**src/rtl/serial_add_pkg.sv**
```systemverilog
// ---------------------------------------------------------------------------
// serial_add_pkg
//
// Definitions shared by the bit-serial add/subtract controller:
//   - state_e : controller FSM encoding (IDLE / RUN / DONE)
//   - clog2() : ceiling log2, used to size the bit counter
//
// Build option: SERIAL_ADD_OVF_EN (adds a signed-overflow output). Nothing
// in this package depends on it.
// ---------------------------------------------------------------------------
package serial_add_pkg;

    typedef enum logic [1:0] {
        IDLE = 2'd0,
        RUN  = 2'd1,
        DONE = 2'd2
    } state_e;

    // Ceiling log2. Returns 0 for values <= 1, so callers that need a
    // non-empty vector must clamp the result to at least 1.
    function automatic int clog2(input int value);
        int r;
        r = 0;
        while ((1 << r) < value) begin
            r = r + 1;
        end
        return r;
    endfunction

endpackage

```
**src/rtl/serial_add_ctrl_if.sv**
```systemverilog
// ---------------------------------------------------------------------------
// serial_add_ctrl_if
//
// Groups the operand request channel and the result channel of the
// bit-serial adder.
//
//   Request channel (master -> slave, in_ready back)
//     in_valid, op_a[WIDTH], op_b[WIDTH], op_cin, op_sub  / in_ready
//   Result channel (slave -> master, out_ready back)
//     out_valid, sum[WIDTH], cout, ovf (only with SERIAL_ADD_OVF_EN) / out_ready
//
// Modports:
//   master : the requester / result consumer
//   slave  : serial_add_ctrl
//
// Build option: SERIAL_ADD_OVF_EN adds the ovf signal to both modports.
// ---------------------------------------------------------------------------
interface serial_add_ctrl_if #(
    parameter int WIDTH = 8
);

    logic             in_valid;
    logic             in_ready;
    logic [WIDTH-1:0] op_a;
    logic [WIDTH-1:0] op_b;
    logic             op_cin;
    logic             op_sub;

    logic             out_valid;
    logic             out_ready;
    logic [WIDTH-1:0] sum;
    logic             cout;
`ifdef SERIAL_ADD_OVF_EN
    logic             ovf;
`endif

`ifdef SERIAL_ADD_OVF_EN
    modport master (
        output in_valid, op_a, op_b, op_cin, op_sub, out_ready,
        input  in_ready, out_valid, sum, cout, ovf
    );

    modport slave (
        input  in_valid, op_a, op_b, op_cin, op_sub, out_ready,
        output in_ready, out_valid, sum, cout, ovf
    );
`else
    modport master (
        output in_valid, op_a, op_b, op_cin, op_sub, out_ready,
        input  in_ready, out_valid, sum, cout
    );

    modport slave (
        input  in_valid, op_a, op_b, op_cin, op_sub, out_ready,
        output in_ready, out_valid, sum, cout
    );
`endif

endinterface

```
**src/rtl/serial_add_dp.sv**
```systemverilog
// ---------------------------------------------------------------------------
// serial_add_dp
//
// Datapath of the bit-serial adder: two operand shift registers, the result
// shift register, the recirculating carry flop and one gate-level full-adder
// cell. One bit pair is consumed per shift, LSB first; each sum bit enters
// the result register at the MSB, so after WIDTH shifts the result holds
// the complete word.
//
// Ports
//   clk, rst      clock, asynchronous active-high reset
//   load          capture operands (B inverted for subtract) and carry-in
//   shift         process one bit pair
//   last          (SERIAL_ADD_OVF_EN only) current shift handles the MSB
//   op_a, op_b    operands, sampled only while load is high
//   op_cin        carry-in for add
//   op_sub        1: subtract (B inverted, carry-in forced to 1)
//   sum           result register
//   cout          carry flop; holds carry-out of the MSB once finished
//   ovf           (SERIAL_ADD_OVF_EN only) signed overflow of the last op
//
// Build option: SERIAL_ADD_OVF_EN enables the last/ovf ports and the
// overflow capture logic.
// ---------------------------------------------------------------------------
module serial_add_dp #(
    parameter int WIDTH = 8
) (
    input  logic             clk,
    input  logic             rst,
    input  logic             load,
    input  logic             shift,
`ifdef SERIAL_ADD_OVF_EN
    input  logic             last,
`endif
    input  logic [WIDTH-1:0] op_a,
    input  logic [WIDTH-1:0] op_b,
    input  logic             op_cin,
    input  logic             op_sub,
    output logic [WIDTH-1:0] sum,
    output logic             cout
`ifdef SERIAL_ADD_OVF_EN
    ,
    output logic             ovf
`endif
);

    logic [WIDTH-1:0] a_sh_q, a_sh_d;
    logic [WIDTH-1:0] b_sh_q, b_sh_d;
    logic [WIDTH-1:0] res_q, res_d;
    logic             carry_q, carry_d;
`ifdef SERIAL_ADD_OVF_EN
    logic             ovf_q, ovf_d;
`endif

    // -----------------------------------------------------------------
    // Structural 1-bit full-adder cell
    // -----------------------------------------------------------------
    logic fa_p;
    logic fa_g;
    logic fa_pc;
    logic s_bit;
    logic c_bit;

    xor u_fa_x0 (fa_p,  a_sh_q[0], b_sh_q[0]);
    xor u_fa_x1 (s_bit, fa_p,      carry_q);
    and u_fa_a0 (fa_g,  a_sh_q[0], b_sh_q[0]);
    and u_fa_a1 (fa_pc, fa_p,      carry_q);
    or  u_fa_o0 (c_bit, fa_g,      fa_pc);

    // Result register shifted right with the new sum bit entering at the
    // MSB. Built per bit so it also elaborates cleanly for WIDTH == 1.
    logic [WIDTH-1:0] res_shift;

    for (genvar gi = 0; gi < WIDTH; gi++) begin : g_res_shift
        if (gi == WIDTH - 1) begin : g_msb
            assign res_shift[gi] = s_bit;
        end else begin : g_lower
            assign res_shift[gi] = res_q[gi+1];
        end
    end

    always_comb begin
        a_sh_d  = a_sh_q;
        b_sh_d  = b_sh_q;
        res_d   = res_q;
        carry_d = carry_q;
`ifdef SERIAL_ADD_OVF_EN
        ovf_d   = ovf_q;
`endif
        if (load) begin
            a_sh_d  = op_a;
            b_sh_d  = op_sub ? ~op_b : op_b;
            // Subtract is A + ~B + 1, so the carry-in is forced high.
            carry_d = op_sub | op_cin;
            res_d   = '0;
`ifdef SERIAL_ADD_OVF_EN
            ovf_d   = 1'b0;
`endif
        end else if (shift) begin
            a_sh_d  = a_sh_q >> 1;
            b_sh_d  = b_sh_q >> 1;
            res_d   = res_shift;
            carry_d = c_bit;
`ifdef SERIAL_ADD_OVF_EN
            // While the MSB pair is in the cell, carry_q is the carry into
            // the MSB and c_bit the carry out of it.
            if (last) begin
                ovf_d = carry_q ^ c_bit;
            end
`endif
        end
    end

    always_ff @(posedge clk or posedge rst) begin
        if (rst) begin
            a_sh_q  <= '0;
            b_sh_q  <= '0;
            res_q   <= '0;
            carry_q <= 1'b0;
`ifdef SERIAL_ADD_OVF_EN
            ovf_q   <= 1'b0;
`endif
        end else begin
            a_sh_q  <= a_sh_d;
            b_sh_q  <= b_sh_d;
            res_q   <= res_d;
            carry_q <= carry_d;
`ifdef SERIAL_ADD_OVF_EN
            ovf_q   <= ovf_d;
`endif
        end
    end

    assign sum  = res_q;
    assign cout = carry_q;
`ifdef SERIAL_ADD_OVF_EN
    assign ovf  = ovf_q;
`endif

endmodule

```
**src/rtl/serial_add_ctrl.sv**
```systemverilog
// ---------------------------------------------------------------------------
// serial_add_ctrl
//
// Bit-serial add/subtract controller. Accepts a WIDTH-bit operand pair,
// pushes it one bit per cycle through a single full-adder cell (in
// serial_add_dp) and returns the result on a valid/ready channel.
//
// Ports
//   clk   clock, all state changes on the rising edge
//   rst   asynchronous active-high reset
//   bus   serial_add_ctrl_if.slave:
//           in_valid/in_ready, op_a, op_b, op_cin, op_sub  (request)
//           out_valid/out_ready, sum, cout[, ovf]          (result)
//
// Timing: a request accepted at edge T is processed on edges T+1..T+WIDTH,
// out_valid rises after edge T+WIDTH. A result being accepted and a new
// request can share one cycle, giving one operation per WIDTH+1 cycles.
//
// Build option: SERIAL_ADD_OVF_EN adds the signed-overflow output bus.ovf.
// ---------------------------------------------------------------------------
module serial_add_ctrl
    import serial_add_pkg::*;
#(
    parameter int WIDTH = 8
) (
    input  logic              clk,
    input  logic              rst,
    serial_add_ctrl_if.slave  bus
);

    // Counter must be at least one bit wide even for WIDTH == 1.
    localparam int CW = (clog2(WIDTH) < 1) ? 1 : clog2(WIDTH);
    localparam logic [CW-1:0] CNT_LAST = CW'(WIDTH - 1);

    state_e          state_q, state_d;
    logic [CW-1:0]   cnt_q, cnt_d;

    logic            in_ready;
    logic            accept;
    logic            load;
    logic            shift;
    logic            last;

    // rst is folded in so no request is signalled while reset is held.
    assign in_ready = ~rst & ((state_q == IDLE) | ((state_q == DONE) & bus.out_ready));
    assign accept   = bus.in_valid & in_ready;

    always_comb begin
        state_d = state_q;
        cnt_d   = cnt_q;
        load    = 1'b0;
        shift   = 1'b0;
        last    = 1'b0;

        case (state_q)
            IDLE: begin
                if (accept) begin
                    load    = 1'b1;
                    cnt_d   = '0;
                    state_d = RUN;
                end
            end

            RUN: begin
                shift = 1'b1;
                if (cnt_q == CNT_LAST) begin
                    last    = 1'b1;
                    state_d = DONE;
                end else begin
                    cnt_d = cnt_q + CW'(1);
                end
            end

            DONE: begin
                if (bus.out_ready) begin
                    if (accept) begin
                        // Back-to-back: the new operands overwrite the
                        // result in the same edge it is handed over.
                        load    = 1'b1;
                        cnt_d   = '0;
                        state_d = RUN;
                    end else begin
                        state_d = IDLE;
                    end
                end
            end

            default: begin
                state_d = IDLE;
                cnt_d   = '0;
            end
        endcase
    end

    always_ff @(posedge clk or posedge rst) begin
        if (rst) begin
            state_q <= IDLE;
            cnt_q   <= '0;
        end else begin
            state_q <= state_d;
            cnt_q   <= cnt_d;
        end
    end

    assign bus.in_ready  = in_ready;
    assign bus.out_valid = (state_q == DONE);

    serial_add_dp #(
        .WIDTH (WIDTH)
    ) u_dp (
        .clk    (clk),
        .rst    (rst),
        .load   (load),
        .shift  (shift),
`ifdef SERIAL_ADD_OVF_EN
        .last   (last),
`endif
        .op_a   (bus.op_a),
        .op_b   (bus.op_b),
        .op_cin (bus.op_cin),
        .op_sub (bus.op_sub),
        .sum    (bus.sum),
        .cout   (bus.cout)
`ifdef SERIAL_ADD_OVF_EN
        ,
        .ovf    (bus.ovf)
`endif
    );

`ifndef SERIAL_ADD_OVF_EN
    // Without the overflow output the MSB marker has no consumer.
    logic unused_last;
    assign unused_last = last;
`endif

endmodule

```
**src/flat_wrapper.sv**
```systemverilog
// flat-port wrapper written by rule: the top's interface ports become plain ports
module serial_add_ctrl_flat import serial_add_pkg::*;
#(
    parameter int WIDTH = 8
)
  (clk, rst, bus_in_valid, bus_op_a, bus_op_b, bus_op_cin, bus_op_sub, bus_out_ready, bus_in_ready, bus_out_valid, bus_sum, bus_cout);
  serial_add_ctrl_if #(.WIDTH(WIDTH)) bus_i ();
  input  logic clk;
  input  logic rst;
  input wire logic [$bits(bus_i.in_valid)-1:0] bus_in_valid;
  input wire logic [$bits(bus_i.op_a)-1:0] bus_op_a;
  input wire logic [$bits(bus_i.op_b)-1:0] bus_op_b;
  input wire logic [$bits(bus_i.op_cin)-1:0] bus_op_cin;
  input wire logic [$bits(bus_i.op_sub)-1:0] bus_op_sub;
  input wire logic [$bits(bus_i.out_ready)-1:0] bus_out_ready;
  output wire logic [$bits(bus_i.in_ready)-1:0] bus_in_ready;
  output wire logic [$bits(bus_i.out_valid)-1:0] bus_out_valid;
  output wire logic [$bits(bus_i.sum)-1:0] bus_sum;
  output wire logic [$bits(bus_i.cout)-1:0] bus_cout;
  assign bus_i.in_valid = bus_in_valid;
  assign bus_i.op_a = bus_op_a;
  assign bus_i.op_b = bus_op_b;
  assign bus_i.op_cin = bus_op_cin;
  assign bus_i.op_sub = bus_op_sub;
  assign bus_i.out_ready = bus_out_ready;
  assign bus_in_ready = bus_i.in_ready;
  assign bus_out_valid = bus_i.out_valid;
  assign bus_sum = bus_i.sum;
  assign bus_cout = bus_i.cout;
  serial_add_ctrl #(.WIDTH(WIDTH)) u_core (.clk(clk), .rst(rst), .bus(bus_i));
endmodule
```
**config.mk**
```make
export PLATFORM = ihp-sg13g2
export DESIGN_NAME = serial_add_ctrl_flat
export DESIGN_NICKNAME = d
export VERILOG_FILES = /design/src/rtl/serial_add_pkg.sv /design/src/rtl/serial_add_ctrl_if.sv /design/src/rtl/serial_add_dp.sv /design/src/rtl/serial_add_ctrl.sv /design/src/flat_wrapper.sv
export SDC_FILE = /design/constraint.sdc
export NUM_CORES = 1
export LEC_CHECK = 0
export BUFFER_PORTS_ARGS = -buffer_cell sg13g2_buf_2
export CAP_MARGIN = 20
export CORE_ASPECT_RATIO = 2
export CORE_MARGIN = 17
export CORE_UTILIZATION = 33
export CTS_BUF_LIST = sg13g2_buf_4
export CTS_CLUSTER_DIAMETER = 150
export DETAILED_ROUTE_END_ITERATION = 7
export PLACE_DENSITY = 0.52
export SLEW_MARGIN = 40
export SYNTH_ARGS = -nofsm -noshare
export SYNTH_HDL_FRONTEND = slang
export SYNTH_HIERARCHICAL = 1
export SYNTH_SLANG_ARGS = --single-unit
```
**constraint.sdc**
```tcl
create_clock -name clk -period 1 [get_ports clk]
set_clock_uncertainty 0.15 [all_clocks]
set_input_delay 0.2 -clock clk [delete_from_list [all_inputs] [get_ports clk]]
set_output_delay 0.2 -clock clk [all_outputs]
set_load 0.005 [all_outputs]
```
**ihp-sg13g2_excerpts/config.mk**
```make
# Some lines of ihp-sg13g2/config.mk
# The design's config.mk overrides what is set with ?=.
export DONT_USE_CELLS += \
sg13g2_lgcp_1 \
sg13g2_sighold \
sg13g2_slgcp_1 \
sg13g2_dfrbp_2
export CORE_MARGIN ?= 17.5
export PLACE_DENSITY ?= 0.65
export MIN_ROUTING_LAYER    ?= Metal2
export MAX_ROUTING_LAYER    ?= Metal5
```
**ihp-sg13g2_excerpts/tech.lef**
```lef
# Some lines of ihp-sg13g2/lef/sg13g2_tech.lef
LAYER Metal2
  TYPE ROUTING ;
  DIRECTION VERTICAL ;
  PITCH 0.48 ;
  WIDTH 0.20 ;
END Metal2
LAYER Metal3
  TYPE ROUTING ;
  DIRECTION HORIZONTAL ;
  PITCH 0.42 ;
  WIDTH 0.20 ;
END Metal3
LAYER Metal4
  TYPE ROUTING ;
  DIRECTION VERTICAL ;
  PITCH 0.48 ;
  WIDTH 0.20 ;
END Metal4
LAYER Metal5
  TYPE ROUTING ;
  DIRECTION HORIZONTAL ;
  PITCH 0.42 ;
  WIDTH 0.20 ;
END Metal5
# Some lines of ihp-sg13g2/lef/sg13g2_stdcell.lef
SITE CoreSite
  CLASS CORE ;
  SIZE 0.48 BY 3.78 ;
END CoreSite
```
**ihp-sg13g2_excerpts/setRC.tcl**
```tcl
# Some lines of ihp-sg13g2/setRC.tcl
# Resistance in kohm and capacitance in pF, per um of wire. Final timing uses extracted values instead.
set_layer_rc -layer Metal2 -resistance 2.53519E-03 -capacitance 1.69121E-04
set_layer_rc -layer Metal3 -resistance 1.54329E-03 -capacitance 1.82832E-04
set_layer_rc -layer Metal4 -resistance 6.31424E-04 -capacitance 1.66454E-04
set_layer_rc -layer Metal5 -resistance 6.84051E-04 -capacitance 8.57431E-05
set_wire_rc -signal -resistance 2.07259E-03 -capacitance 1.73072E-04
set_wire_rc -clock -resistance 2.48603E-03 -capacitance 1.44812E-04
```
**ihp-sg13g2_excerpts/cells.lib**
```liberty
/* An excerpt, not the whole library; the values are those that the flow read. Cells: for some kinds
   of gate, the type with the most instances after synthesis of the first run. Some cells of the
   worst setup path after layout of the first run are included. Some of that path's arcs have their
   delay table, in full. Everything else is left out. */
/* ihp-sg13g2/lib/sg13g2_stdcell_typ_1p20V_25C.lib */
library (sg13g2_stdcell_typ_1p20V_25C) {
  delay_model : table_lookup;
  capacitive_load_unit (1,pf);
  leakage_power_unit : "1pW";
  time_unit : "1ns";
  voltage_unit : "1V";
  nom_temperature : 25;
  nom_voltage : 1.2;
  operating_conditions (sg13g2_stdcell_typ_1p20V_25C) {
    process : 1;
    temperature : 25;
    voltage : 1.2;
  }
  lu_table_template (TIMING_DELAY_7x7ds1) {
    variable_1 : input_net_transition;
    variable_2 : total_output_net_capacitance;
  }
  cell (sg13g2_and2_2) {
    area : 10.8864;
    pin (X) {
      direction : "output";
      function : "(A*B)";
      timing () {
        related_pin : "B";
        timing_sense : positive_unate;
        timing_type : combinational;
        cell_rise (TIMING_DELAY_7x7ds1) {
          index_1 ("0.0186, 0.0966, 0.174, 0.3294, 0.6408, 1.263, 2.5074");
          index_2 ("0.001, 0.0468, 0.078, 0.1296, 0.216, 0.36, 0.6");
          values ( \
            "0.0863817, 0.164218, 0.208246, 0.280281, 0.400073, 0.599395, 0.931629", \
            "0.119986, 0.198528, 0.24261, 0.314469, 0.434329, 0.633674, 0.965843", \
            "0.144608, 0.224905, 0.269037, 0.341002, 0.460875, 0.660283, 0.993076", \
            "0.181627, 0.265615, 0.309697, 0.381248, 0.500942, 0.700111, 1.03208", \
            "0.235511, 0.327055, 0.370792, 0.442369, 0.561368, 0.760781, 1.09274", \
            "0.307934, 0.414085, 0.460001, 0.531162, 0.650285, 0.849322, 1.18049", \
            "0.403586, 0.532255, 0.582371, 0.656539, 0.775702, 0.97391, 1.30546" \
          );
        }
      }
    }
    pin (A) {
      direction : "input";
      capacitance : 0.00253864;
    }
    pin (B) {
      direction : "input";
      capacitance : 0.00255322;
    }
  }
  cell (sg13g2_dfrbpq_1) {
    area : 48.9888;
    cell_leakage_power : 510.516;
    pin (Q) {
      direction : "output";
      function : "IQ";
    }
    pin (CLK) {
      direction : "input";
      capacitance : 0.00276968;
    }
    pin (D) {
      direction : "input";
      capacitance : 0.00141962;
    }
    pin (RESET_B) {
      direction : "input";
      capacitance : 0.00508666;
    }
    ff (IQ,IQN) {
      clear : "RESET_B'";
      clocked_on : "CLK";
      next_state : "D";
    }
  }
  cell (sg13g2_nand2_1) {
    area : 7.2576;
    cell_leakage_power : 81.2456;
    pin (Y) {
      direction : "output";
      function : "!(A*B)";
    }
    pin (A) {
      direction : "input";
      capacitance : 0.00288593;
    }
    pin (B) {
      direction : "input";
      capacitance : 0.00297812;
    }
  }
  cell (sg13g2_nand3b_1) {
    area : 12.7008;
    pin (Y) {
      direction : "output";
      function : "!(!A_N*B*C)";
      timing () {
        related_pin : "C";
        timing_sense : negative_unate;
        timing_type : combinational;
        cell_fall (TIMING_DELAY_7x7ds1) {
          index_1 ("0.0186, 0.0966, 0.174, 0.3294, 0.6408, 1.263, 2.5074");
          index_2 ("0.001, 0.0234, 0.039, 0.0648, 0.108, 0.18, 0.3");
          values ( \
            "0.0602347, 0.196311, 0.289526, 0.443685, 0.701302, 1.13078, 1.84671", \
            "0.0852217, 0.226951, 0.320666, 0.475036, 0.733121, 1.16292, 1.87931", \
            "0.10193, 0.253028, 0.347963, 0.502714, 0.761096, 1.19073, 1.90678", \
            "0.125252, 0.297875, 0.3982, 0.556315, 0.81563, 1.24579, 1.96327", \
            "0.156048, 0.372453, 0.48493, 0.655241, 0.923731, 1.35708, 2.07363", \
            "0.194118, 0.488339, 0.623842, 0.820704, 1.115, 1.57035, 2.29791", \
            "0.252543, 0.653643, 0.835225, 1.07949, 1.42691, 1.93549, 2.71271" \
          );
        }
      }
    }
    pin (A_N) {
      direction : "input";
      capacitance : 0.00222256;
    }
    pin (B) {
      direction : "input";
      capacitance : 0.00297309;
    }
    pin (C) {
      direction : "input";
      capacitance : 0.00298984;
    }
  }
  cell (sg13g2_nor3_2) {
    area : 16.3296;
    pin (Y) {
      direction : "output";
      function : "!(A+B+C)";
      timing () {
        related_pin : "C";
        timing_sense : negative_unate;
        timing_type : combinational;
        cell_rise (TIMING_DELAY_7x7ds1) {
          index_1 ("0.0186, 0.0966, 0.174, 0.3294, 0.6408, 1.263, 2.5074");
          index_2 ("0.001, 0.0468, 0.078, 0.1296, 0.216, 0.36, 0.6");
          values ( \
            "0.0462979, 0.253526, 0.390759, 0.617562, 0.997037, 1.62928, 2.68308", \
            "0.0695274, 0.282839, 0.420789, 0.648393, 1.02916, 1.66096, 2.71514", \
            "0.0837911, 0.313448, 0.451341, 0.678827, 1.05892, 1.69223, 2.74592", \
            "0.103388, 0.372808, 0.514885, 0.74282, 1.1224, 1.75539, 2.80949", \
            "0.131708, 0.469908, 0.631673, 0.872589, 1.25616, 1.88833, 2.94145", \
            "0.171893, 0.606864, 0.806901, 1.08925, 1.50625, 2.1514, 3.20189", \
            "0.229713, 0.794729, 1.05377, 1.40776, 1.91268, 2.63493, 3.73142" \
          );
        }
      }
    }
    pin (A) {
      direction : "input";
      capacitance : 0.00575969;
    }
    pin (B) {
      direction : "input";
      capacitance : 0.0057518;
    }
    pin (C) {
      direction : "input";
      capacitance : 0.00557185;
    }
  }
  cell (sg13g2_o21ai_1) {
    area : 9.072;
    cell_leakage_power : 126.64;
    pin (Y) {
      direction : "output";
      function : "!((A1+A2)*B1)";
    }
    pin (A1) {
      direction : "input";
      capacitance : 0.00337155;
    }
    pin (A2) {
      direction : "input";
      capacitance : 0.0033406;
    }
    pin (B1) {
      direction : "input";
      capacitance : 0.00320963;
    }
  }
}
```
### The excerpt's cells in the synthesized netlist of the first run

Instances and area:

| cell | number | area (µm²) |
|---|---|---|
| dfrbpq_1 | 30 | 1,469.7 |
| nand2_1 | 30 | 217.7 |
| o21ai_1 | 23 | 208.7 |
| nor3_2 | 1 | 16.3 |
| nand3b_1 | 1 | 12.7 |
| types not in the excerpt (20) | 78 | 925.3 |
| all cells | 163 | 2,850.4 |

### Cell delays on the worst setup path of the routed design of the first run

Loads are pin plus wire capacitance. Wire resistance can move a delay away from a plain table lookup.

| launch | value |
|---|---|
| path kind | register to register |
| launch clock arrival | 0.2161 ns |

Arcs:

| cell | pins | transitions | wire delay to the input (ns) | input transition (ns) | output load (pF) | arc delay (ns) | arrival at the output (ns) |
|---|---|---|---|---|---|---|---|
| dfrbpq_2 | CLK->Q | rise->fall | 0.0000 | 0.0366 | 0.0095 | 0.1870 | 0.4032 |
| nor2b_2 | B_N->Y | fall->fall | 0.0001 | 0.0285 | 0.0092 | 0.0854 | 0.4887 |
| nor3_2 | C->Y | fall->rise | 0.0001 | 0.0316 | 0.0109 | 0.0951 | 0.5839 |
| and2_2 | B->X | rise->rise | 0.0001 | 0.1020 | 0.0638 | 0.2238 | 0.8078 |
| inv_8 | A->Y | rise->fall | 0.0010 | 0.1397 | 0.0627 | 0.0682 | 0.8770 |
| buf_1 | A->X | fall->fall | 0.0005 | 0.0500 | 0.0055 | 0.0771 | 0.9546 |
| nand3_1 | B->Y | fall->rise | 0.0000 | 0.0274 | 0.0037 | 0.0406 | 0.9953 |
| nand3b_1 | C->Y | rise->fall | 0.0000 | 0.0370 | 0.0024 | 0.0751 | 1.0704 |

| at the end point | value |
|---|---|
| arrival | 1.0704 ns |
| required time | 0.9436 ns |
| slack | -0.1268 ns |

==> results of run 1 <==
-- cells by family (layout without fill, tap and decap cells) --
kind of cell | after synthesis | in the layout | share of synthesized area
DFF | 30 | 30 | 0.516
xor gates and xnor gates | 9 | 9 | 0.0458
buffers and inverters | 19 | 99 | 0.0898
AOI/OAI and AO/OA | 45 | 45 | 0.144
and+or+nand+nor | 53 | 53 | 0.158
muxes | 7 | 7 | 0.0465
-- final cells by class --
| class | count | area (sq um) | share of cell area |
|---|---|---|---|
| clock inverter | 2 | 10.9 | 0.00270 |
| timing repair buffer | 79 | 1090 | 0.269 |
| inverter | 9 | 72.6 | 0.0180 |
| multi-input combinational | 114 | 1270 | 0.314 |
| sequential | 30 | 1470 | 0.364 |
| clock buffer | 9 | 131 | 0.0323 |
-- flip-flops by register name (all words and copies together), names as in the netlist --
signal              count
u_core/u_dp/a_sh_q      8
u_core/u_dp/b_sh_q      8
u_core/u_dp/sum         8
u_core/cnt_q            3
u_core/state_q          2
u_core/u_dp/cout        1
-- cell usage after synthesis, drive strengths merged --
cell and n:
dfrbpq 30, nand2 30, o21ai 23, a21oi 21
and2 10, buf 10, inv 9, xnor2 9
mux2 7, nand3 4, nand2b 3, a21o 1
nand3b 1, nand4 1, nor2b 1, nor3 1
nor4 1, or2 1
-- metal layers --
| metal | GRT usage | wire length [um] | up-vias |
|---|---|---|---|
| Metal3 | 0.0698 | 2060 | 23 |
| Metal1 | - | - | 733 |
| Metal5 | 0 | 0 | - |
| Metal4 | 0.00470 | 204 | 0 |
| Metal2 | 0.153 | 3480 | 606 |
-- layout by cell type, fill, tap and decap left out --
| cell type | synthesis | layout |
|---|---|---|
| mux2_2 | 3 | 3 |
| a21oi_2 | 0 | 13 |
| a21o_1 | 1 | 1 |
| mux2_1 | 4 | 4 |
| nor4_2 | 0 | 1 |
| inv_8 | 0 | 1 |
| or2_1 | 1 | 1 |
| inv_4 | 0 | 2 |
| nand3b_1 | 1 | 1 |
| dfrbpq_2 | 0 | 1 |
| nand2_1 | 30 | 14 |
| and2_1 | 10 | 9 |
| buf_4 | 2 | 11 |
| nand2_2 | 0 | 16 |
| buf_16 | 2 | 5 |
| and2_2 | 0 | 1 |
| dlygate4sd3_1 | 0 | 7 |
| nand2b_1 | 2 | 2 |
| nand3_1 | 4 | 4 |
| buf_2 | 3 | 36 |
| nor2b_2 | 1 | 1 |
| xnor2_1 | 9 | 9 |
| a21oi_1 | 21 | 8 |
| nand2b_2 | 1 | 1 |
| nand4_1 | 1 | 1 |
| o21ai_1 | 23 | 23 |
| nor3_2 | 1 | 1 |
| buf_8 | 2 | 11 |
| dfrbpq_1 | 30 | 29 |
| buf_1 | 1 | 18 |
| inv_1 | 6 | 8 |
-- timing repair --
action | 4_1_cts | 5_1_grt
setup buffers | 7 | 2
endpoints found under the setup margin | 31 | 32
hold buffers | 7 | 0
pin swaps | 21 | 2
resized for setup | 56 | 6
hold endpoints to repair | 7 | 0
-- report_power, final --
| group | internal (mW) | switching (mW) |
|---|---|---|
| clock | 0.334 | 0.275 |
| combinational | 1.15 | 0.810 |
| sequential | 2.26 | 0.216 |
| total | 3.74 | 1.30 |
-- worst max-delay path, cell delays in order (launching register included) --
cell and delay [ns]:
dfrbpq_2 0.19, nor2b_2 0.09, nor3_2 0.10, and2_2 0.22
inv_8 0.07, buf_1 0.08, nand3_1 0.04, nand3b_1 0.08
-- per-stage QoR --
stage	util	power, mW
2_1_floorplan	-	3.48
3_3_place_gp	0.390	3.76
3_5_place_dp	0.390	3.81
4_1_cts	0.473	4.98
5_1_grt	0.481	5.35
6_report	0.481	5.04
-- worst min path at each step --
stage	startpoint	end	slack, ns	cells past startpoint
floorplan	u_core/u_dp/a_sh_q[7]	u_core/u_dp/a_sh_q[7]	0.11	2
global placement	u_core/u_dp/b_sh_q[7]	u_core/u_dp/b_sh_q[7]	0.13	2
detailed placement	u_core/u_dp/a_sh_q[7]	u_core/u_dp/a_sh_q[7]	0.13	2
CTS	bus_op_a[7]	u_core/u_dp/a_sh_q[7]	0.007	3
global route	bus_op_a[7]	u_core/u_dp/a_sh_q[7]	0.001	3
finish	bus_op_a[7]	u_core/u_dp/a_sh_q[7]	0.02	3
==> impl_metrics.csv, run 1 <==
group,metric,value,unit
drt,drt-pass1-iter-count,4,
floorplan,rows,34,
drt,via_per_inst,5.60,
setup_path,worstSetupEndpoint,"u_core/u_dp/sum[7]",
clocking,worstSkewPairLatency,0.22,ns
setup_path,crit_fanout,7,
logic_synthesis,synth_nets,185,
grt,antenna_found_initial,0,
power_and_ir_drop,p_leak,304,nW
clocking,cts.sinks,30,
clocking,cts_inserted_buffers,9,
grt,gr-total-overflow,0,
floorplan,ios,33,
min_path,worstHoldPathType,"in -> reg",
timing,max_freq,0.887,GHz
logic_synthesis,synth.distinct_cells,25,
clocking,cts_root_buf,"buf_4",
placement,portBuffers,32,
timing,drv_fanout,0,
grt,grt_max_degree,9,
timing,setup_ws,-0.127,ns
logic_synthesis,synthCells,163,
timing,worst_pin_slew,0.226,ns
layout,antenna_cells,0,
timing,drv_slew,0,
setup_path,r2r_setup_slack,-0.13,ns
setup_path,crit_path_end_kind,"register",
logic_synthesis,synth_top_area_share,0.516,
floorplan,nWellTaps,0,
placement,dpl_cell_area,3270,sq um
logic_synthesis,syn_area,2850,sq um
layout,instances_no_fill,243,
drt,route.detailed.drc,0,
placement,hpwl,4310,um
layout,drive_gt1_frac,0.428,
drt,wl_per_cell,23.7,um
setup_path,startpoint,"u_core/state_q[1]",
logic_synthesis,synth_warnings,5,
timing,tns,-2.57,ns
layout,finalNetCount,265,
floorplan,dieArea,16500,sq um
run_status,status,"finished, violations left",
placement,dp_slack,-0.167,ns
timing,finalCriticalPeriod,1.13,ns
drt,ant_nets,0,
placement,placed_cells,216,
drt,drtIter0Drc,101,
timing,timing.final.crit_share,1.13,
drt,finalWirelength,5750,um
layout,fillCellCount,504,
grt,grt_pass1_wl,9370,um
setup_path,startpoint_type,"register",
setup_path,critPathKind,"reg -> reg",
logic_synthesis,synth-seq-area-share,0.516,
run_status,violations,"setup timing",
timing,slew_headroom,0.910,
clocking,clk_pin_slew,0.04,ns
logic_synthesis,netlist_top_cells_area,"dfrbpq_1 (52%), nand2_1 (7.6%), o21ai_1 (7.3%)",
drt,vias,1362,
timing,setup_viol,32,
timing,holdWs,0.0154,ns
setup_path,r2r_start,"u_core/state_q[1]",
run,maxCapViolCount,0,
floorplan,core,8390,sq um
floorplan,initial_utilization,0.340,
logic_synthesis,ys_ff_latch,30,
logic_synthesis,yosys.area.top_type,"dfrbpq_1",
setup_path,worstPathArrival,1.07,ns
power_and_ir_drop,vdd_drop_max,58.9,mV
grt,track_usage,0.0544,
timing,hold_viol,0,
layout,area_growth,41.7,%
floorplan,die_y,165,um
setup_path,reg2reg_to,"u_core/u_dp/sum[7]",
clocking,cts_tree,"done",
timing,rsz0062_at_grt,"yes",
power_and_ir_drop,p_per_area,1250,nW/um^2
layout,final_area,4040,sq um
clocking,cts_max_path_buffers,2,
setup_path,critical_path_required,0.94,ns
logic_synthesis,syn_area_per_cell,17.5,sq um
placement,place.gp.congestion,0.506,
setup_path,r2r_cells,7,
clocking,htreeDepth,3,
floorplan,die_w,99.7,um
grt,grt_pass1_vias,1496,
Power figures use the tool's default switching activity.
==> inputs of run 2 (changes only) <==
--- a/config.mk
+++ b/config.mk
@@ -13,9 +13,10 @@
 export CTS_BUF_LIST = sg13g2_buf_4
 export CTS_CLUSTER_DIAMETER = 150
 export DETAILED_ROUTE_END_ITERATION = 7
-export PLACE_DENSITY = 0.52
+export PLACE_DENSITY = 0.5
 export SLEW_MARGIN = 40
 export SYNTH_ARGS = -nofsm -noshare
 export SYNTH_HDL_FRONTEND = slang
 export SYNTH_HIERARCHICAL = 1
 export SYNTH_SLANG_ARGS = --single-unit
+export TNS_END_PERCENT = 50
==> constraint.sdc (replaced) <==
create_clock -name clk -period 1.3 [get_ports clk]
set_clock_uncertainty 0.15 [all_clocks]
set_input_delay 0.26 -clock clk [delete_from_list [all_inputs] [get_ports clk]]
set_output_delay 0.26 -clock clk [all_outputs]
set_load 0.005 [all_outputs]
==> impl_metrics.csv, run 2 (synthesis results as in run 1) <==
group,metric,value,unit
setup_path,crit_buf_inv,3,
floorplan,dieArea,16500,sq um
timing,drv_slew,0,
setup_path,crit_fanout,7,
timing,hold_viol,0,
clocking,cts_tree,"done",
drt,ant_nets,0,
clocking,htreeDepth,3,
floorplan,initial_utilization,0.340,
grt,grt_pass1_wl,8270,um
power_and_ir_drop,vdd_drop_max,4.58,mV
grt,grt_max_degree,9,
drt,drtIter0Drc,51,
layout,finalNetCount,235,
setup_path,worstPathArrival,1.11,ns
drt,route.detailed.drc,0,
timing,rsz0062_at_grt,"no",
clocking,cts_max_path_buffers,2,
floorplan,die_w,99.7,um
setup_path,path_cells,"nand2b_2 > inv_2 > buf_1 > buf_1 > nand2_1 > a21oi_1",
timing,max_freq,0.853,GHz
layout,antenna_cells,0,
run_status,status,"completed",
timing,tns,0,ns
setup_path,slowest_stage,"dfrbpq_1",
setup_path,crit_top_cell,"buf_1",
grt,grt_pass1_vias,1316,
drt,via_per_inst,5.72,
timing,drv_fanout,0,
layout,final_common_cell,"buf_2",
power_and_ir_drop,p_leak,331,nW
timing,timing.final.crit_share,0.902,
setup_path,crit_family,"buffers and inverters",
setup_path,critical-path-max-stage-delay,0.20,ns
clocking,cts_inserted_buffers,9,
run,maxCapViolCount,0,
layout,area_growth,13.4,%
drt,drt-pass1-iter-count,4,
timing,setup_viol,0,
floorplan,rows,34,
power_and_ir_drop,p_per_area,1010,nW/um^2
clocking,cts.sinks,30,
floorplan,ios,33,
layout,fillCellCount,564,
placement,placed_cells,202,
grt,gr-total-overflow,0,
drt,finalWirelength,5050,um
setup_path,critical_path_required,1.24,ns
timing,slew_headroom,0.916,
clocking,clk_pin_slew,0.04,ns
layout,final_cell_mix,"buf_2 (37), nand2_1 (30), dfrbpq_1 (30), o21ai_1 (23), a21oi_1 (21)",
setup_path,critPathKind,"reg -> reg",
drt,wl_per_cell,23.7,um
setup_path,crit_path_end_kind,"register",
min_path,worstHoldPathType,"in -> reg",
placement,place.gp.congestion,0.484,
grt,antenna_found_initial,0,
timing,worst_pin_slew,0.212,ns
timing,finalCriticalPeriod,1.17,ns
placement,hpwl,3940,um
grt,track_usage,0.0486,
floorplan,core,8390,sq um
clocking,cts_root_buf,"buf_4",
placement,portBuffers,32,
layout,drive_gt1_frac,0.268,
drt,vias,1218,
clocking,postCtsSetupBuffers,0,
setup_path,startpoint_type,"register",
floorplan,nWellTaps,0,
layout,instances_no_fill,213,
floorplan,die_y,165,um
clocking,worstSkewPairLatency,0.22,ns
-- run 2: cell types whose count changed in the layout (fill, tap and decap cells not counted), moves of 2 or more --
cell and change:
nand2_1 +16, nand2_2 -16, buf_8 -10, inv_2 +3
dlygate4sd3_1 -7, buf_1 -7, a21oi_2 -13, buf_16 -5
a21oi_1 +13, buf_4 -2, inv_4 -2
-- run 2: layout make-up --
cell class                      instances  area (sq um)  share of cell area
Multi-Input combinational cell        114          1130               0.349
Sequential cell                        30          1470               0.455
Clock buffer                            9           131              0.0404
Clock inverter                          2          10.9             0.00337
Timing Repair Buffer                   49           439               0.136
Inverter                                9          54.4              0.0168
-- run 2: worst paths after layout --
check                      slack, ns                    end                  start  depth (start not counted)
max in group asynchronous       0.50     u_core/u_dp/sum[4]                    rst                          3
hold reg to reg                 0.15  u_core/u_dp/a_sh_q[7]  u_core/u_dp/a_sh_q[7]                          2
hold / removal                  0.05      u_core/state_q[1]          bus_out_ready                          2
setup reg to reg                0.13     u_core/u_dp/sum[0]      u_core/state_q[1]                          6
setup / recovery                0.13     u_core/u_dp/sum[0]      u_core/state_q[1]                          6
min in group asynchronous       0.25      u_core/state_q[0]                    rst                          2
-- run 2: routing by layer --
layer / global-route usage / routed length [um]
Metal5: 0 / 0
Metal2: 0.136 / 3080
Metal3: 0.0659 / 1960
Metal4: 0 / 12
-- run 2: metrics by stage --
stage | setup slack, ns | util | instance area [sq um] | hold slack, ns | power, mW
CTS | 0.101 | 0.385 | 3230 | 0.0370 | 3.29
detailed placement | 0.0323 | 0.368 | 3090 | 0.138 | 2.80
floorplan | 0.210 | - | 2850 | 0.115 | 2.67
global placement | 0.0789 | 0.368 | 3090 | 0.132 | 2.76
global route | 0.0103 | 0.385 | 3230 | 0.0266 | 3.47
finish | 0.128 | 0.385 | 3230 | 0.0494 | 3.26
-- run 2: power breakdown --
part | internal (mW) | total [mW] | switching, mW
sequential | 1.74 | 1.88 | 0.146
combinational | 0.437 | 0.897 | 0.460
clock | 0.257 | 0.480 | 0.223
total | 2.43 | 3.26 | 0.828
-- run 2: what timing repair did --
action | 4_1_cts | 5_1_grt
resized for setup | 0 | 1
endpoints found under the setup margin | 0 | 2
hold buffers | 0 | 0
==> inputs of run 3 (changes only) <==
--- a/config.mk
+++ b/config.mk
@@ -17,6 +17,5 @@
 export SLEW_MARGIN = 40
 export SYNTH_ARGS = -nofsm -noshare
 export SYNTH_HDL_FRONTEND = slang
-export SYNTH_HIERARCHICAL = 1
 export SYNTH_SLANG_ARGS = --single-unit
 export TNS_END_PERCENT = 50
==> impl_metrics.csv, run 3 <==
group,metric,value,unit
setup_path,critPathKind,"reg -> reg",
floorplan,core,7900,sq um
clocking,worstSkewPairLatency,0.22,ns
logic_synthesis,syn_area,2670,sq um
drt,via_per_inst,5.87,
clocking,postCtsSetupBuffers,0,
setup_path,critical_path_required,1.25,ns
timing,drv_fanout,0,
setup_path,crit_fanout,7,
setup_path,path_cells,"nor2b_1 > buf_2 > mux2_1 > nand2_1 > o21ai_1",
floorplan,initial_utilization,0.338,
layout,finalNetCount,223,
placement,place.gp.congestion,0.508,
floorplan,die_y,161,um
drt,route.detailed.drc,0,
clocking,htreeDepth,3,
timing,rsz0062_at_grt,"no",
power_and_ir_drop,vdd_drop_max,9.63,mV
setup_path,startpoint_type,"register",
drt,drt-pass1-iter-count,6,
timing,setup_viol,0,
power_and_ir_drop,p_leak,309,nW
drt,finalWirelength,4940,um
logic_synthesis,ys_ff_latch,30,
floorplan,rows,33,
clocking,clk_pin_slew,0.04,ns
timing,tns,0,ns
layout,final_cell_mix,"buf_2 (39), dfrbpq_1 (30), nand2_1 (25), o21ai_1 (23), inv_1 (13)",
drt,drtIter0Drc,37,
setup_path,crit_family,"flip-flops",
drt,wl_per_cell,24.6,um
grt,grt_pass1_wl,8110,um
logic_synthesis,yosysMostFrequentCell,"dfrbpq_1",
timing,drv_slew,0,
placement,placed_cells,190,
timing,slew_headroom,0.905,
grt,gr-total-overflow,0,
logic_synthesis,synth.distinct_cells,23,
clocking,cts_inserted_buffers,9,
grt,grt_pass1_vias,1297,
drt,vias,1179,
clocking,cts_max_path_buffers,2,
grt,track_usage,0.0493,
drt,ant_nets,0,
setup_path,crit_path_end_kind,"register",
clocking,cts-resized-gates,0,
floorplan,die_w,97.7,um
layout,antenna_cells,0,
setup_path,slowest_stage,"dfrbpq_1",
layout,final_common_cell,"buf_2",
run_status,status,"completed",
timing,max_freq,0.860,GHz
run,maxCapViolCount,0,
logic_synthesis,synth_top_area_share,0.550,
logic_synthesis,synth_compound_area_frac,0.158,
placement,portBuffers,32,
logic_synthesis,ys.flop_type,"dfrbpq_1",
clocking,cts_tree,"done",
floorplan,dieArea,15800,sq um
layout,instances_no_fill,201,
layout,drive_gt1_frac,0.259,
logic_synthesis,synth_common_cells,"dfrbpq_1 (30), nand2_1 (25), o21ai_1 (23)",
floorplan,nWellTaps,0,
logic_synthesis,synth_warnings,1,
logic_synthesis,synth_nets,174,
logic_synthesis,syn_area_per_cell,17.6,sq um
logic_synthesis,synthCells,152,
timing,hold_viol,0,
logic_synthesis,synthMuxAreaShare,0.0475,
grt,grt_max_degree,9,
timing,finalCriticalPeriod,1.16,ns
setup_path,worstPathArrival,1.11,ns
grt,antenna_found_initial,0,
logic_synthesis,synth-seq-area-share,0.550,
logic_synthesis,netlist_top_cells_area,"dfrbpq_1 (55%), o21ai_1 (7.8%), nand2_1 (6.8%)",
floorplan,ios,33,
clocking,cts_root_buf,"buf_4",
logic_synthesis,synth-simple-area-share,0.128,
placement,hpwl,3840,um
setup_path,crit_buf_inv,1,
layout,area_growth,17.5,%
power_and_ir_drop,p_per_area,1080,nW/um^2
timing,timing.final.crit_share,0.894,
min_path,worstHoldPathType,"in -> reg",
logic_synthesis,synth-xor-area-share,0.0543,
setup_path,critical-path-max-stage-delay,0.26,ns
clocking,cts.sinks,30,
clocking,hold_buffers,0,
timing,worst_pin_slew,0.239,ns
logic_synthesis,yosys.area.top_type,"dfrbpq_1",
logic_synthesis,synth_comb_area_leader,"compound AO/OA/AOI/OAI gates",
## run 3: cell count changes in the layout (fill, tap and decap cells not counted), moves of 2 or more
cell / delta
a22oi_1: +7
inv_1: +5
a21o_1: +2
a21oi_1: -10
buf_1: -3
and2_1: -9
mux2_1: +3
nor2b_1: +3
inv_2: -3
nand2_1: -5
buf_2: +2
mux2_2: -3
nor2_1: +2
## run 3: path summary, 6_finish.rpt
| path | start | cells past startpoint | slack, ns | end |
|---|---|---|---|---|
| worst max-delay path | u_core.state_q[0] | 5 | 0.14 | u_core.u_dp.b_sh_q[5] |
| worst min-delay path | bus_op_cin | 3 | 0.09 | u_core.u_dp.cout |
| worst max register to register | u_core.state_q[0] | 5 | 0.14 | u_core.u_dp.b_sh_q[5] |
| worst min register to register | u_core.u_dp.b_sh_q[7] | 2 | 0.14 | u_core.u_dp.b_sh_q[7] |
| max in group asynchronous | rst | 3 | 0.48 | u_core.u_dp.b_sh_q[5] |
| min in group asynchronous | rst | 2 | 0.28 | u_core.u_dp.a_sh_q[0] |
## run 3: layer usage
layer / track usage / routed length, um
Metal2: 0.134 / 2980
Metal3: 0.0692 / 1920
Metal4: 0.00153 / 35
Metal5: 0 / 0
## run 3: tightest hold or removal path, stage by stage
cell,delay (ns)
buf_2,0.05
o21ai_1,0.05
o21ai_1,0.04
## run 3: through the flow
stage	setup WS (ns)	power, mW	util	instance area, sq um	hold slack [ns]
floorplan	0.164	2.63	-	2670	0.116
global placement	0.128	2.91	0.379	3000	0.134
detailed placement	0.0978	2.93	0.379	3000	0.138
CTS	0.106	3.42	0.397	3140	0.0800
global route	0.0161	3.62	0.398	3140	0.0799
finish	0.137	3.40	0.398	3140	0.0920
## run 3: cell type report
cell class / instances / area, sq um
Clock buffer: 9 / 131
Clock inverter: 2 / 10.9
Fill cell: 517 / 4760
Inverter: 11 / 59.9
Multi-Input combinational cell: 101 / 1040
Sequential cell: 30 / 1470
Timing Repair Buffer: 48 / 435
## run 3: logic make-up (layout without fill, tap and decap cells)
group	Yosys count	after routing
buffers and inverters	21	70
flip-flops	30	30
AND/OR/NAND/NOR	40	40
multiplexers	7	7
XOR/XNOR	10	10
AO/OA/AOI/OAI	44	44
## run 3: report_power, final
part           total (mW)  switching (mW)  internal, mW
clock network       0.478           0.221         0.257
logic               0.958           0.485         0.472
registers            1.96           0.176          1.79
total                3.40           0.883          2.52
